**src/rtl/convolver_pkg.sv**
```systemverilog
// ----------------------------------------------------------------------------
// convolver_pkg
// Shared definitions for the convolver datapath stages.
//   state_t      : accumulator FSM state encoding (IDLE / ACCUM / DONE)
//   clog2        : ceiling log2 for elaboration-time sizing
//   num_taps     : KERNEL_SIZE**2
//   beats        : clocks needed to reduce all taps at LANES per clock
//   sat_max/min  : signed saturation limits for a given output width
// ----------------------------------------------------------------------------
package convolver_pkg;

    typedef enum logic [1:0] {
        IDLE  = 2'd0,
        ACCUM = 2'd1,
        DONE  = 2'd2
    } state_t;

    function automatic int unsigned clog2(input int unsigned value);
        int unsigned result;
        int unsigned rem;
        result = 0;
        rem    = (value > 0) ? value - 1 : 0;
        while (rem > 0) begin
            result = result + 1;
            rem    = rem >> 1;
        end
        return result;
    endfunction

    function automatic int unsigned num_taps(input int unsigned kernel_size);
        return kernel_size * kernel_size;
    endfunction

    function automatic int unsigned beats(input int unsigned kernel_size,
                                          input int unsigned lanes);
        return num_taps(kernel_size) / lanes;
    endfunction

    function automatic longint sat_max(input int unsigned data_width);
        return (longint'(1) <<< (data_width - 1)) - 1;
    endfunction

    function automatic longint sat_min(input int unsigned data_width);
        return -(longint'(1) <<< (data_width - 1));
    endfunction

endpackage

```
**src/rtl/product_accumulator_if.sv**
```systemverilog
// ----------------------------------------------------------------------------
// product_accumulator_if
// Handshake bundle between the multiplier stage, the product accumulator and
// the output pixel buffer.
//   in_valid/in_ready   : product vector handshake (upstream -> accumulator)
//   products            : NUM_TAPS signed lanes, lane j at [j*DATA_WIDTH +: DATA_WIDTH]
//   bias                : optional initial accumulator value
//                         (present only with PRODUCT_ACCUMULATOR_BIAS_EN)
//   out_valid/out_ready : sum handshake (accumulator -> downstream)
//   sum, overflow       : saturated result and clamp flag
// Modports: master = upstream/downstream side, slave = accumulator.
// ----------------------------------------------------------------------------
interface product_accumulator_if #(
    parameter int unsigned DATA_WIDTH = 16,
    parameter int unsigned NUM_TAPS   = 25
);
    logic                           in_valid;
    logic                           in_ready;
    logic [NUM_TAPS*DATA_WIDTH-1:0] products;
`ifdef PRODUCT_ACCUMULATOR_BIAS_EN
    logic signed [DATA_WIDTH-1:0]   bias;
`endif
    logic                           out_valid;
    logic                           out_ready;
    logic [DATA_WIDTH-1:0]          sum;
    logic                           overflow;

    modport master (
        output in_valid,
        output products,
`ifdef PRODUCT_ACCUMULATOR_BIAS_EN
        output bias,
`endif
        output out_ready,
        input  in_ready,
        input  out_valid,
        input  sum,
        input  overflow
    );

    modport slave (
        input  in_valid,
        input  products,
`ifdef PRODUCT_ACCUMULATOR_BIAS_EN
        input  bias,
`endif
        input  out_ready,
        output in_ready,
        output out_valid,
        output sum,
        output overflow
    );
endinterface

```
**src/rtl/product_accumulator_saturate_clamp.sv**
```systemverilog
// ----------------------------------------------------------------------------
// saturate_clamp
// Combinational clamp of a signed ACC_WIDTH value into signed DATA_WIDTH.
//   i_acc      : signed accumulator value
//   o_value    : clamped value (SAT_MAX / SAT_MIN / low bits)
//   o_overflow : high when clamping occurred
// ----------------------------------------------------------------------------
module saturate_clamp
    import convolver_pkg::*;
#(
    parameter int unsigned ACC_WIDTH  = 24,
    parameter int unsigned DATA_WIDTH = 16
) (
    input  logic signed [ACC_WIDTH-1:0] i_acc,
    output logic [DATA_WIDTH-1:0]       o_value,
    output logic                        o_overflow
);
    localparam logic signed [ACC_WIDTH-1:0] SAT_MAX = ACC_WIDTH'(sat_max(DATA_WIDTH));
    localparam logic signed [ACC_WIDTH-1:0] SAT_MIN = ACC_WIDTH'(sat_min(DATA_WIDTH));

    always_comb begin
        o_value    = i_acc[DATA_WIDTH-1:0];
        o_overflow = 1'b0;
        if (i_acc > SAT_MAX) begin
            o_value    = SAT_MAX[DATA_WIDTH-1:0];
            o_overflow = 1'b1;
        end else if (i_acc < SAT_MIN) begin
            o_value    = SAT_MIN[DATA_WIDTH-1:0];
            o_overflow = 1'b1;
        end
    end
endmodule

```
**src/rtl/product_accumulator.sv**
```systemverilog
// ----------------------------------------------------------------------------
// product_accumulator
// Reduces KERNEL_SIZE**2 signed tap products into one saturated pixel,
// adding LANES products per clock over BEATS clocks.
//   clk      : rising-edge clock
//   reset_n  : synchronous active-low reset
//   bus      : product_accumulator_if.slave (in/out handshakes, products,
//              sum, overflow, optional bias)
// Optional feature: define PRODUCT_ACCUMULATOR_BIAS_EN to add a bias input
// that seeds the accumulator on the accepting edge.
// ----------------------------------------------------------------------------
module product_accumulator
    import convolver_pkg::*;
#(
    parameter int unsigned DATA_WIDTH  = 16,
    parameter int unsigned KERNEL_SIZE = 5,
    parameter int unsigned LANES       = 5,
    parameter int unsigned ACC_WIDTH   = 24
) (
    input logic                 clk,
    input logic                 reset_n,
    product_accumulator_if.slave bus
);
    localparam int unsigned NUM_TAPS  = num_taps(KERNEL_SIZE);
    localparam int unsigned BEATS     = beats(KERNEL_SIZE, LANES);
    localparam int unsigned BEAT_W    = (clog2(BEATS) > 0) ? clog2(BEATS) : 1;
    localparam logic [BEAT_W-1:0] LAST_BEAT = BEAT_W'(BEATS - 1);

    state_t                         r_state;
    state_t                         w_state_next;
    logic [NUM_TAPS*DATA_WIDTH-1:0] r_vec;
    logic signed [ACC_WIDTH-1:0]    r_acc;
    logic signed [ACC_WIDTH-1:0]    w_beat_sum;
    logic signed [ACC_WIDTH-1:0]    w_acc_next;
    logic signed [ACC_WIDTH-1:0]    w_init_acc;
    logic [BEAT_W-1:0]              r_beat;
    logic [DATA_WIDTH-1:0]          r_sum;
    logic                           r_overflow;
    logic [DATA_WIDTH-1:0]          w_clamp_value;
    logic                           w_clamp_ovf;
    logic                           w_accept;
    logic                           w_last;

    assign w_accept = (r_state == IDLE) && bus.in_valid;
    assign w_last   = (r_state == ACCUM) && (r_beat == LAST_BEAT);

`ifdef PRODUCT_ACCUMULATOR_BIAS_EN
    assign w_init_acc = ACC_WIDTH'(bus.bias);
`else
    assign w_init_acc = '0;
`endif

    // State register
    always_ff @(posedge clk) begin
        if (!reset_n) begin
            r_state <= IDLE;
        end else begin
            r_state <= w_state_next;
        end
    end

    // Next state and handshake outputs
    always_comb begin
        w_state_next  = r_state;
        bus.in_ready  = 1'b0;
        bus.out_valid = 1'b0;
        case (r_state)
            IDLE: begin
                bus.in_ready = 1'b1;
                if (bus.in_valid) begin
                    w_state_next = ACCUM;
                end
            end
            ACCUM: begin
                if (r_beat == LAST_BEAT) begin
                    w_state_next = DONE;
                end
            end
            DONE: begin
                bus.out_valid = 1'b1;
                if (bus.out_ready) begin
                    w_state_next = IDLE;
                end
            end
            default: w_state_next = IDLE;
        endcase
    end

    // Sign-extended sum of the LANES products selected by the current beat
    always_comb begin
        w_beat_sum = '0;
        for (int unsigned l = 0; l < LANES; l++) begin
            w_beat_sum = w_beat_sum + ACC_WIDTH'(signed'(
                r_vec[(int'(r_beat) * LANES + l) * DATA_WIDTH +: DATA_WIDTH]));
        end
    end

    assign w_acc_next = r_acc + w_beat_sum;

    saturate_clamp #(
        .ACC_WIDTH  (ACC_WIDTH),
        .DATA_WIDTH (DATA_WIDTH)
    ) u_clamp (
        .i_acc      (w_acc_next),
        .o_value    (w_clamp_value),
        .o_overflow (w_clamp_ovf)
    );

    // Datapath: capture, accumulate, register the clamped final total
    always_ff @(posedge clk) begin
        if (!reset_n) begin
            r_vec      <= '0;
            r_acc      <= '0;
            r_beat     <= '0;
            r_sum      <= '0;
            r_overflow <= 1'b0;
        end else begin
            if (w_accept) begin
                r_vec  <= bus.products;
                r_acc  <= w_init_acc;
                r_beat <= '0;
            end else if (r_state == ACCUM) begin
                r_acc  <= w_acc_next;
                r_beat <= r_beat + BEAT_W'(1);
                if (w_last) begin
                    r_sum      <= w_clamp_value;
                    r_overflow <= w_clamp_ovf;
                end
            end
        end
    end

    assign bus.sum      = r_sum;
    assign bus.overflow = r_overflow;
endmodule

```
**src/flat_wrapper.sv**
```systemverilog
// flat-port wrapper written by rule: the top's interface ports become plain ports
module product_accumulator_flat import convolver_pkg::*;
#(
    parameter int unsigned DATA_WIDTH  = 16,
    parameter int unsigned KERNEL_SIZE = 5,
    parameter int unsigned LANES       = 5,
    parameter int unsigned ACC_WIDTH   = 24
)
  (clk, reset_n, bus_in_valid, bus_products, bus_out_ready, bus_in_ready, bus_out_valid, bus_sum, bus_overflow);
  product_accumulator_if #(.DATA_WIDTH(DATA_WIDTH), .NUM_TAPS((25))) bus_i ();
  input logic clk;
  input logic reset_n;
  input wire logic [$bits(bus_i.in_valid)-1:0] bus_in_valid;
  input wire logic [$bits(bus_i.products)-1:0] bus_products;
  input wire logic [$bits(bus_i.out_ready)-1:0] bus_out_ready;
  output wire logic [$bits(bus_i.in_ready)-1:0] bus_in_ready;
  output wire logic [$bits(bus_i.out_valid)-1:0] bus_out_valid;
  output wire logic [$bits(bus_i.sum)-1:0] bus_sum;
  output wire logic [$bits(bus_i.overflow)-1:0] bus_overflow;
  assign bus_i.in_valid = bus_in_valid;
  assign bus_i.products = bus_products;
  assign bus_i.out_ready = bus_out_ready;
  assign bus_in_ready = bus_i.in_ready;
  assign bus_out_valid = bus_i.out_valid;
  assign bus_sum = bus_i.sum;
  assign bus_overflow = bus_i.overflow;
  product_accumulator #(.DATA_WIDTH(DATA_WIDTH), .KERNEL_SIZE(KERNEL_SIZE), .LANES(LANES), .ACC_WIDTH(ACC_WIDTH)) u_core (.clk(clk), .reset_n(reset_n), .bus(bus_i));
endmodule
```
**config.mk**
```make
export PLATFORM = ihp-sg13g2
export DESIGN_NAME = product_accumulator_flat
export DESIGN_NICKNAME = d
export VERILOG_FILES = /design/src/rtl/convolver_pkg.sv /design/src/rtl/product_accumulator_if.sv /design/src/rtl/product_accumulator_saturate_clamp.sv /design/src/rtl/product_accumulator.sv /design/src/flat_wrapper.sv
export SDC_FILE = /design/constraint.sdc
export NUM_CORES = 1
export LEC_CHECK = 0
export CAP_MARGIN = 40
export CORE_AREA = 20 20 337 577
export CTS_CLUSTER_SIZE = 7
export DETAILED_ROUTE_END_ITERATION = 10
export DIE_AREA = 0 0 357 597
export DONT_BUFFER_PORTS = 1
export SYNTH_ARGS = -nofsm -noshare
export SYNTH_HDL_FRONTEND = slang
export SYNTH_HIERARCHICAL = 1
export SYNTH_SLANG_ARGS = --single-unit
```
**constraint.sdc**
```tcl
create_clock -name clk -period 12 [get_ports clk]
set_clock_uncertainty 0.2 [all_clocks]
set_input_delay 2.4 -clock clk [delete_from_list [all_inputs] [get_ports clk]]
set_output_delay 2.4 -clock clk [all_outputs]
set_load 0.01 [all_outputs]
```
==> impl_metrics.env, run 1 <==
export IMPL_status="complete, but fails checks"
export IMPL_violations="max-fanout violations"
export IMPL_gp_congestion=0.574
export IMPL_netlist_area_sq_um=52300
export IMPL_start_util=0.299
export IMPL_cts_setup_buffers=0
export IMPL_worst_path_most_repeated_cell="buf_1"
export IMPL_place_area_sq_um=54100
export IMPL_dr_first_iter_drc_count=1748
export IMPL_grt_use_total=0.0878
export IMPL_insertion_delay_ns=0.34
export IMPL_drc=0
export IMPL_cts_sinks=446
export IMPL_routedWlPerCell_um=37.4
export IMPL_fin_hold_ws_ns=0.101
export IMPL_slowest_stage="buf_1"
export IMPL_wl_metal2_um=71500
export IMPL_stdcell_area_sq_um=57800
export IMPL_grt_pass1_vias=24200
export IMPL_leakagePower_uw=7.55
export IMPL_die_x_um=357
export IMPL_core_area_sq_um=175000
export IMPL_ir_drop_mv=1.69
export IMPL_fp_dieH_um=597
export IMPL_cp_arrival_ns=5.85
export IMPL_num_io_pins=423
export IMPL_drtAntennaViolNets=0
export IMPL_post_cts_resized=0
export IMPL_cp_max_fo=8
export IMPL_yosysTopAreaCell="dfrbpq_1"
export IMPL_fin_crit_ns=5.85
export IMPL_endpoint_kind="flip-flop"
export IMPL_top_layer_used="Metal5"
export IMPL_synth_most_common_cell="a21oi_1"
export IMPL_rsz0062_at_grt="no"
export IMPL_clock_path_buffers=3
export IMPL_gr_total_overflow=0
export IMPL_syn_area_per_cell_sq_um=15.5
export IMPL_numCtsBuffers=81
export IMPL_io_buffers=0
export IMPL_fmax_mhz=171
export IMPL_core_rowCount=146
export IMPL_synth_common_cells="a21oi_1 (542), nand2_1 (531), dfrbpq_1 (446)"
export IMPL_cp_num_buf_inv=6
export IMPL_path_delay_family="buffers and inverters"
export IMPL_yosys_area_top_type_share=0.418
export IMPL_netlist_instances=3381
export IMPL_hp_class="flip-flop to flip-flop"
export IMPL_dieArea_sq_um=213000
export IMPL_ys_warn_count=5
export IMPL_grt_start_max_net_pins=17
export IMPL_postCtsHoldBufs=0
export IMPL_cp_required_ns=12.00
export IMPL_tightest_slew_ns=0.864
export IMPL_n_antenna_cell=0
export IMPL_synth_yosys_seq_area_share=0.418
export IMPL_wl_metal4_um=9100
export IMPL_vias=25200
export IMPL_antenna_found_initial=12
export IMPL_syn_to_final_growth_pct=10.5
export IMPL_crit_path_max_incr_delay_ns=0.43
export IMPL_post_drt_via_cell_ratio=6.46
export IMPL_fillers=11400
export IMPL_hold_violations=0
export IMPL_fin_tns_setup_ns=0
export IMPL_synth_area_top_cells="dfrbpq_1 (42%), a21oi_1 (9.4%), nand2_1 (7.4%), nand2b_1 (7.3%), mux4_1 (5.4%)"
export IMPL_synth_cell_type_count=42
export IMPL_ys_ff_latch=446
export IMPL_cts_tree="done"
export IMPL_drive_gt1_frac=0.0280
export IMPL_tap_cells=0
export IMPL_finalNetCount=4301
export IMPL_relSlewSlack=0.655
export IMPL_finalWirelength_um=146000
export IMPL_grt_pass1_wl_um=204000
export IMPL_setup_viol=0
export IMPL_root_buffer="buf_16"
export IMPL_p_per_area_nw_per_um2=76.7
export IMPL_drv_cap=0
export IMPL_maxSlewViolCount=0
export IMPL_wl_metal3_um=64600
export IMPL_critPathLaunchType="flip-flop"
export IMPL_firstDrtPassIters=5
export IMPL_synthFlopType="dfrbpq_1"
export IMPL_worstSetupPathType="flip-flop to flip-flop"
export IMPL_h_tree_depth=4
export IMPL_drv_fanout=1
export IMPL_clk_pin_slew_ns=0.02
export IMPL_dp_hpwl_um=124000
export IMPL_min_period_over_period=0.488
## worst min-delay path: cells and delay by family (launching register included)
family	cells	cell delay, ns
DFF	1	0.17
AOI/OAI and AO/OA	1	0.05
and+or+nand+nor	1	0.04
## layout make-up
class / count / area (sq um) / share of cell area
Multi-Input combinational cell: 2535 / 26300 / 0.455
Sequential cell: 446 / 21800 / 0.378
Clock buffer: 81 / 3670 / 0.0636
Tie cell: 446 / 3240 / 0.0560
Timing Repair Buffer: 316 / 2290 / 0.0397
Inverter: 71 / 403 / 0.00697
Clock inverter: 1 / 7.26 / 0.000126
## state kept, by name, indices dropped and copies added (netlist names)
signal	cells
u_core/bus.overflow	1
u_core/bus.sum	16
u_core/r_acc	24
u_core/r_beat	3
u_core/r_state	2
u_core/r_vec	400
## layout by cell type (no fill, tap or decap), types with 21 or more instances in the layout
master	n
a21o_1	37
buf_1	316
dfrbpq_1	446
and2_1	48
tiehi	446
nand2_1	531
a221oi_1	31
nor3_1	46
nand2b_1	420
a21oi_1	542
inv_1	68
mux2_1	40
buf_16	81
and3_1	21
mux4_1	74
nand3_1	70
o21ai_1	148
a22oi_1	76
xnor2_1	148
or2_1	21
xor2_1	79
nor2_1	122
## routing by layer
layer	GRT usage	vias to the layer above
Metal1	-	12400
Metal2	0.213	11800
Metal3	0.138	913
Metal4	0.00727	26
Metal5	0	-
## kinds of logic (layout without fill, tap and decap cells)
family	after synthesis	in the layout	share of synthesized area
AND/OR/NAND/NOR	1353	1353	0.217
AO/OA/AOI/OAI	841	841	0.155
flip-flops	446	446	0.418
buffers and inverters	399	469	0.0786
XOR/XNOR	227	227	0.0630
multiplexers	114	114	0.0678
other	1	446	0.000139
## metrics by stage
stage	utilization	cells	setup WS (ns)	power (uW)
after floorplan	-	3826	8.19	2790
final	0.330	3896	6.15	4430
after global routing	0.330	3896	5.58	4580
after detailed placement	0.309	3814	6.22	2960
after global placement	0.309	3814	6.37	2950
after CTS	0.330	3896	6.19	4430
## report_power, final
group / switching (uW) / internal (uW) / total [uW]
clock: 494 / 980 / 1480
combinational: 479 / 305 / 784
sequential: 48.6 / 2120 / 2170
total: 1020 / 3400 / 4430
## final timing paths
path | startpoint | to | slack, ns | cells after the start
worst max-delay path | u_core/r_beat[0]$_SDFFE_PP0P_ | u_core/bus.sum[2]$_SDFFE_PN0P_ | 6.15 | 28
worst min-delay path | u_core/r_vec[307]$_SDFFE_PN0P_ | u_core/r_vec[307]$_SDFFE_PN0P_ | 0.10 | 2
worst max register to register | u_core/r_beat[0]$_SDFFE_PP0P_ | u_core/bus.sum[2]$_SDFFE_PN0P_ | 6.15 | 28
worst min register to register | u_core/r_vec[307]$_SDFFE_PN0P_ | u_core/r_vec[307]$_SDFFE_PN0P_ | 0.10 | 2
Power figures use the tool's default switching activity.
==> run 2: changes to the inputs <==
Settings changed: ABC_AREA from default to 1, CORE_AREA 20 20 337 577 to 20 20 319 546, DIE_AREA 0 0 357 597 to 0 0 339 566.
Clock period 12 ns to 5.1 ns, I/O delays scaled along.
==> run 2 against run 1 <==
  * The run still ends with max-fanout violations unresolved
  * Sequential power up 140%
  * Synthesized cell count down 4.0%
  * Largest cell class is now flip-flops and latches
  * Power rose to 2.6 times the previous value
  * Utilization up 0.98 points
  * Non-clock buffer count down 46
  * Hold slack worse by 0.014 ns
  * Sequential share of layout area up 3.4 points
  * Fmax up 27%
  * Cell count down 1.8%
  * Critical endpoint is now u_core/bus.sum[11]$_SDFFE_PN0P_
  * Die area down 10%
  * Combinational power rose to 3.5 times the previous value
  * Register-to-register slack worse by 5.7 ns
==> impl_metrics.env, run 2 <==
export IMPL_yosys_area_share_simple=0.138
export IMPL_rr_endpoint="u_core/bus.sum[11]$_SDFFE_PN0P_"
export IMPL_insertion_delay_ns=0.35
export IMPL_final_cells=3826
export IMPL_numCtsBuffers=81
export IMPL_post_drt_via_cell_ratio=5.78
export IMPL_yosysTopAreaCell="dfrbpq_1"
export IMPL_top_register="u_core/r_vec"
export IMPL_fillers=10300
export IMPL_fmax_mhz=217
export IMPL_syn_area_per_cell_sq_um=14.4
export IMPL_core_area_sq_um=156000
export IMPL_synth_cell_type_count=34
export IMPL_routedWlPerCell_um=32.8
export IMPL_r2r_start="u_core/r_beat[0]$_SDFFE_PP0P_"
export IMPL_n_antenna_cell=0
export IMPL_synth_most_common_cell="inv_1"
export IMPL_layout_common_cells="inv_1 (525), o21ai_1 (513), a21oi_1 (485)"
export IMPL_yosys_area_top_type_share=0.469
export IMPL_hp_start="u_core/r_vec[164]$_SDFFE_PN0P_"
export IMPL_layout_commonest_cell="inv_1"
export IMPL_hold_depth=2
export IMPL_cts_tree="done"
export IMPL_syn_to_final_growth_pct=13.7
export IMPL_antenna_found_initial=0
export IMPL_fin_crit_ns=4.60
export IMPL_setup_viol=0
export IMPL_synthMuxAreaShare=0
export IMPL_synth_xor_area_frac=0.0492
export IMPL_ir_drop_mv=7.07
export IMPL_leakagePower_uw=6.63
export IMPL_grt_pass1_vias=22000
export IMPL_synth_comb_area_leader="compound AO/OA/AOI/OAI gates"
export IMPL_worstSetupPathType="flip-flop to flip-flop"
export IMPL_synth_compound_area_frac=0.222
export IMPL_slowest_stage="dfrbpq_2"
export IMPL_cp_arrival_ns=4.61
export IMPL_ff2ff_setup_slack_ns=0.50
export IMPL_io_buffers=0
export IMPL_dp_hpwl_um=104000
export IMPL_vias=22100
export IMPL_netlist_area_sq_um=46600
export IMPL_grt_use_total=0.0836
export IMPL_drtAntennaViolNets=0
export IMPL_start_util=0.299
export IMPL_p_per_area_nw_per_um2=216
export IMPL_postCtsHoldBufs=0
export IMPL_tightest_slew_ns=0.928
export IMPL_ys_warn_count=5
export IMPL_netlist_instances=3245
export IMPL_clock_path_buffers=3
export IMPL_drv_cap=0
export IMPL_dieArea_sq_um=192000
export IMPL_firstDrtPassIters=5
export IMPL_hold_violations=0
export IMPL_finalNetCount=4231
export IMPL_worst_path_most_repeated_cell="nand2_2"
export IMPL_fin_tns_setup_ns=0
export IMPL_synthFlopType="dfrbpq_1"
export IMPL_synth_yosys_seq_area_share=0.469
export IMPL_cp_max_fo=7
export IMPL_hp_class="flip-flop to flip-flop"
export IMPL_gr_total_overflow=0
export IMPL_root_buffer="buf_16"
export IMPL_drc=0
export IMPL_finalWirelength_um=125000
export IMPL_dp_cells=3737
export IMPL_cp_required_ns=5.11
export IMPL_clk_pin_slew_ns=0.02
export IMPL_critPathLaunchType="flip-flop"
export IMPL_drv_fanout=2
export IMPL_gp_congestion=0.585
export IMPL_largest_reg_flops=400
export IMPL_fp_dieH_um=566
export IMPL_rsz0062_at_grt="no"
export IMPL_endpoint_kind="flip-flop"
export IMPL_cts_sinks=446
export IMPL_ys_ff_latch=446
export IMPL_multi_input_area_sq_um=19100
export IMPL_relSlewSlack=0.630
export IMPL_tap_cells=0
export IMPL_synth_common_cells="inv_1 (525), o21ai_1 (513), a21oi_1 (485)"
export IMPL_status="complete, but fails checks"
export IMPL_core_rowCount=138
export IMPL_grt_pass1_wl_um=176000
export IMPL_critical_path_startpoint="u_core/r_beat[0]$_SDFFE_PP0P_"
export IMPL_die_x_um=339
export IMPL_dr_first_iter_drc_count=1213
export IMPL_r2r_cells=47
export IMPL_maxSlewViolCount=0
export IMPL_drive_gt1_frac=0.0612
export IMPL_violations="max-fanout violations"
export IMPL_num_io_pins=423
export IMPL_crit_path_max_incr_delay_ns=0.29
export IMPL_seqCellArea_sq_um=21900
export IMPL_holdPathEnd="u_core/r_vec[164]$_SDFFE_PN0P_"
export IMPL_h_tree_depth=4
export IMPL_grt_start_max_net_pins=420
export IMPL_synth_area_top_cells="dfrbpq_1 (47%), o21ai_1 (10%), a21oi_1 (9.4%), inv_1 (6.1%), nand2_1 (5.1%)"
export IMPL_min_period_over_period=0.903
run 2: layout make-up:
type,count,area share
clock inverter,1,0.000137
tie,446,0.0611
sequential,446,0.412
timing repair buffer,270,0.0393
clock buffer,81,0.0693
multi-input combinational,2047,0.361
inverter,535,0.0571
run 2: repair_timing:
| action | in CTS | in global routing |
|---|---|---|
| endpoints found under the hold margin | 0 | 0 |
| setup buffers | 0 | 6 |
| endpoints found under the setup margin | 0 | 16 |
| gates resized for setup | 0 | 5 |
run 2: per-stage QoR:
step / power [uW] / utilization / setup slack [ns] / hold slack (ns) / instance area [sq um]
global placement: 7930 / 0.316 / 0.199 / 0.0764 / 49200
floorplan: 7430 / - / 1.36 / 0.0639 / 49800
finish: 11400 / 0.340 / 0.497 / 0.0870 / 53000
global route: 12000 / 0.340 / 0.0282 / 0.0977 / 53000
CTS: 11400 / 0.339 / 0.116 / 0.0875 / 52900
detailed placement: 7960 / 0.316 / 0.152 / 0.0804 / 49200
run 2: worst max-delay path by stage:
stage / slack (ns) / end
floorplan: 1.36 / u_core/bus.sum[6]$_SDFFE_PN0P_
global placement: 0.20 / u_core/bus.sum[1]$_SDFFE_PN0P_
detailed placement: 0.15 / u_core/bus.sum[11]$_SDFFE_PN0P_
CTS: 0.12 / u_core/bus.sum[3]$_SDFFE_PN0P_
global route: 0.03 / u_core/bus.sum[1]$_SDFFE_PN0P_
finish: 0.50 / u_core/bus.sum[11]$_SDFFE_PN0P_
run 2: where the power goes:
group | switching, uW | total, uW | internal [uW]
clock | 1170 | 3490 | 2310
combinational | 1740 | 2760 | 1010
sequential | 98.5 | 5190 | 5090
total | 3020 | 11400 | 8410
run 2: cell families (layout without fill, tap and decap cells):
family,Yosys count,count (layout)
compound gates,1111,1111
simple gates,778,778
buf+inv,751,887
flops,446,446
xor+xnor,158,158
other cells,1,446
run 2: critical path: cells and delay by family, from the launching register on:
kind | cells | cell delay [ns]
buffers and inverters | 5 | 0.65
AOI/OAI and AO/OA | 7 | 0.95
DFF | 1 | 0.29
and+or+nand+nor | 35 | 2.40
run 2: layer usage:
metal | part of all wire | routed length [um] | global-route usage
Metal5 | 0.00062 | 78 | 0
Metal4 | 0.029 | 3650 | 0.00119
Metal3 | 0.48 | 60700 | 0.144
Metal2 | 0.49 | 61000 | 0.193
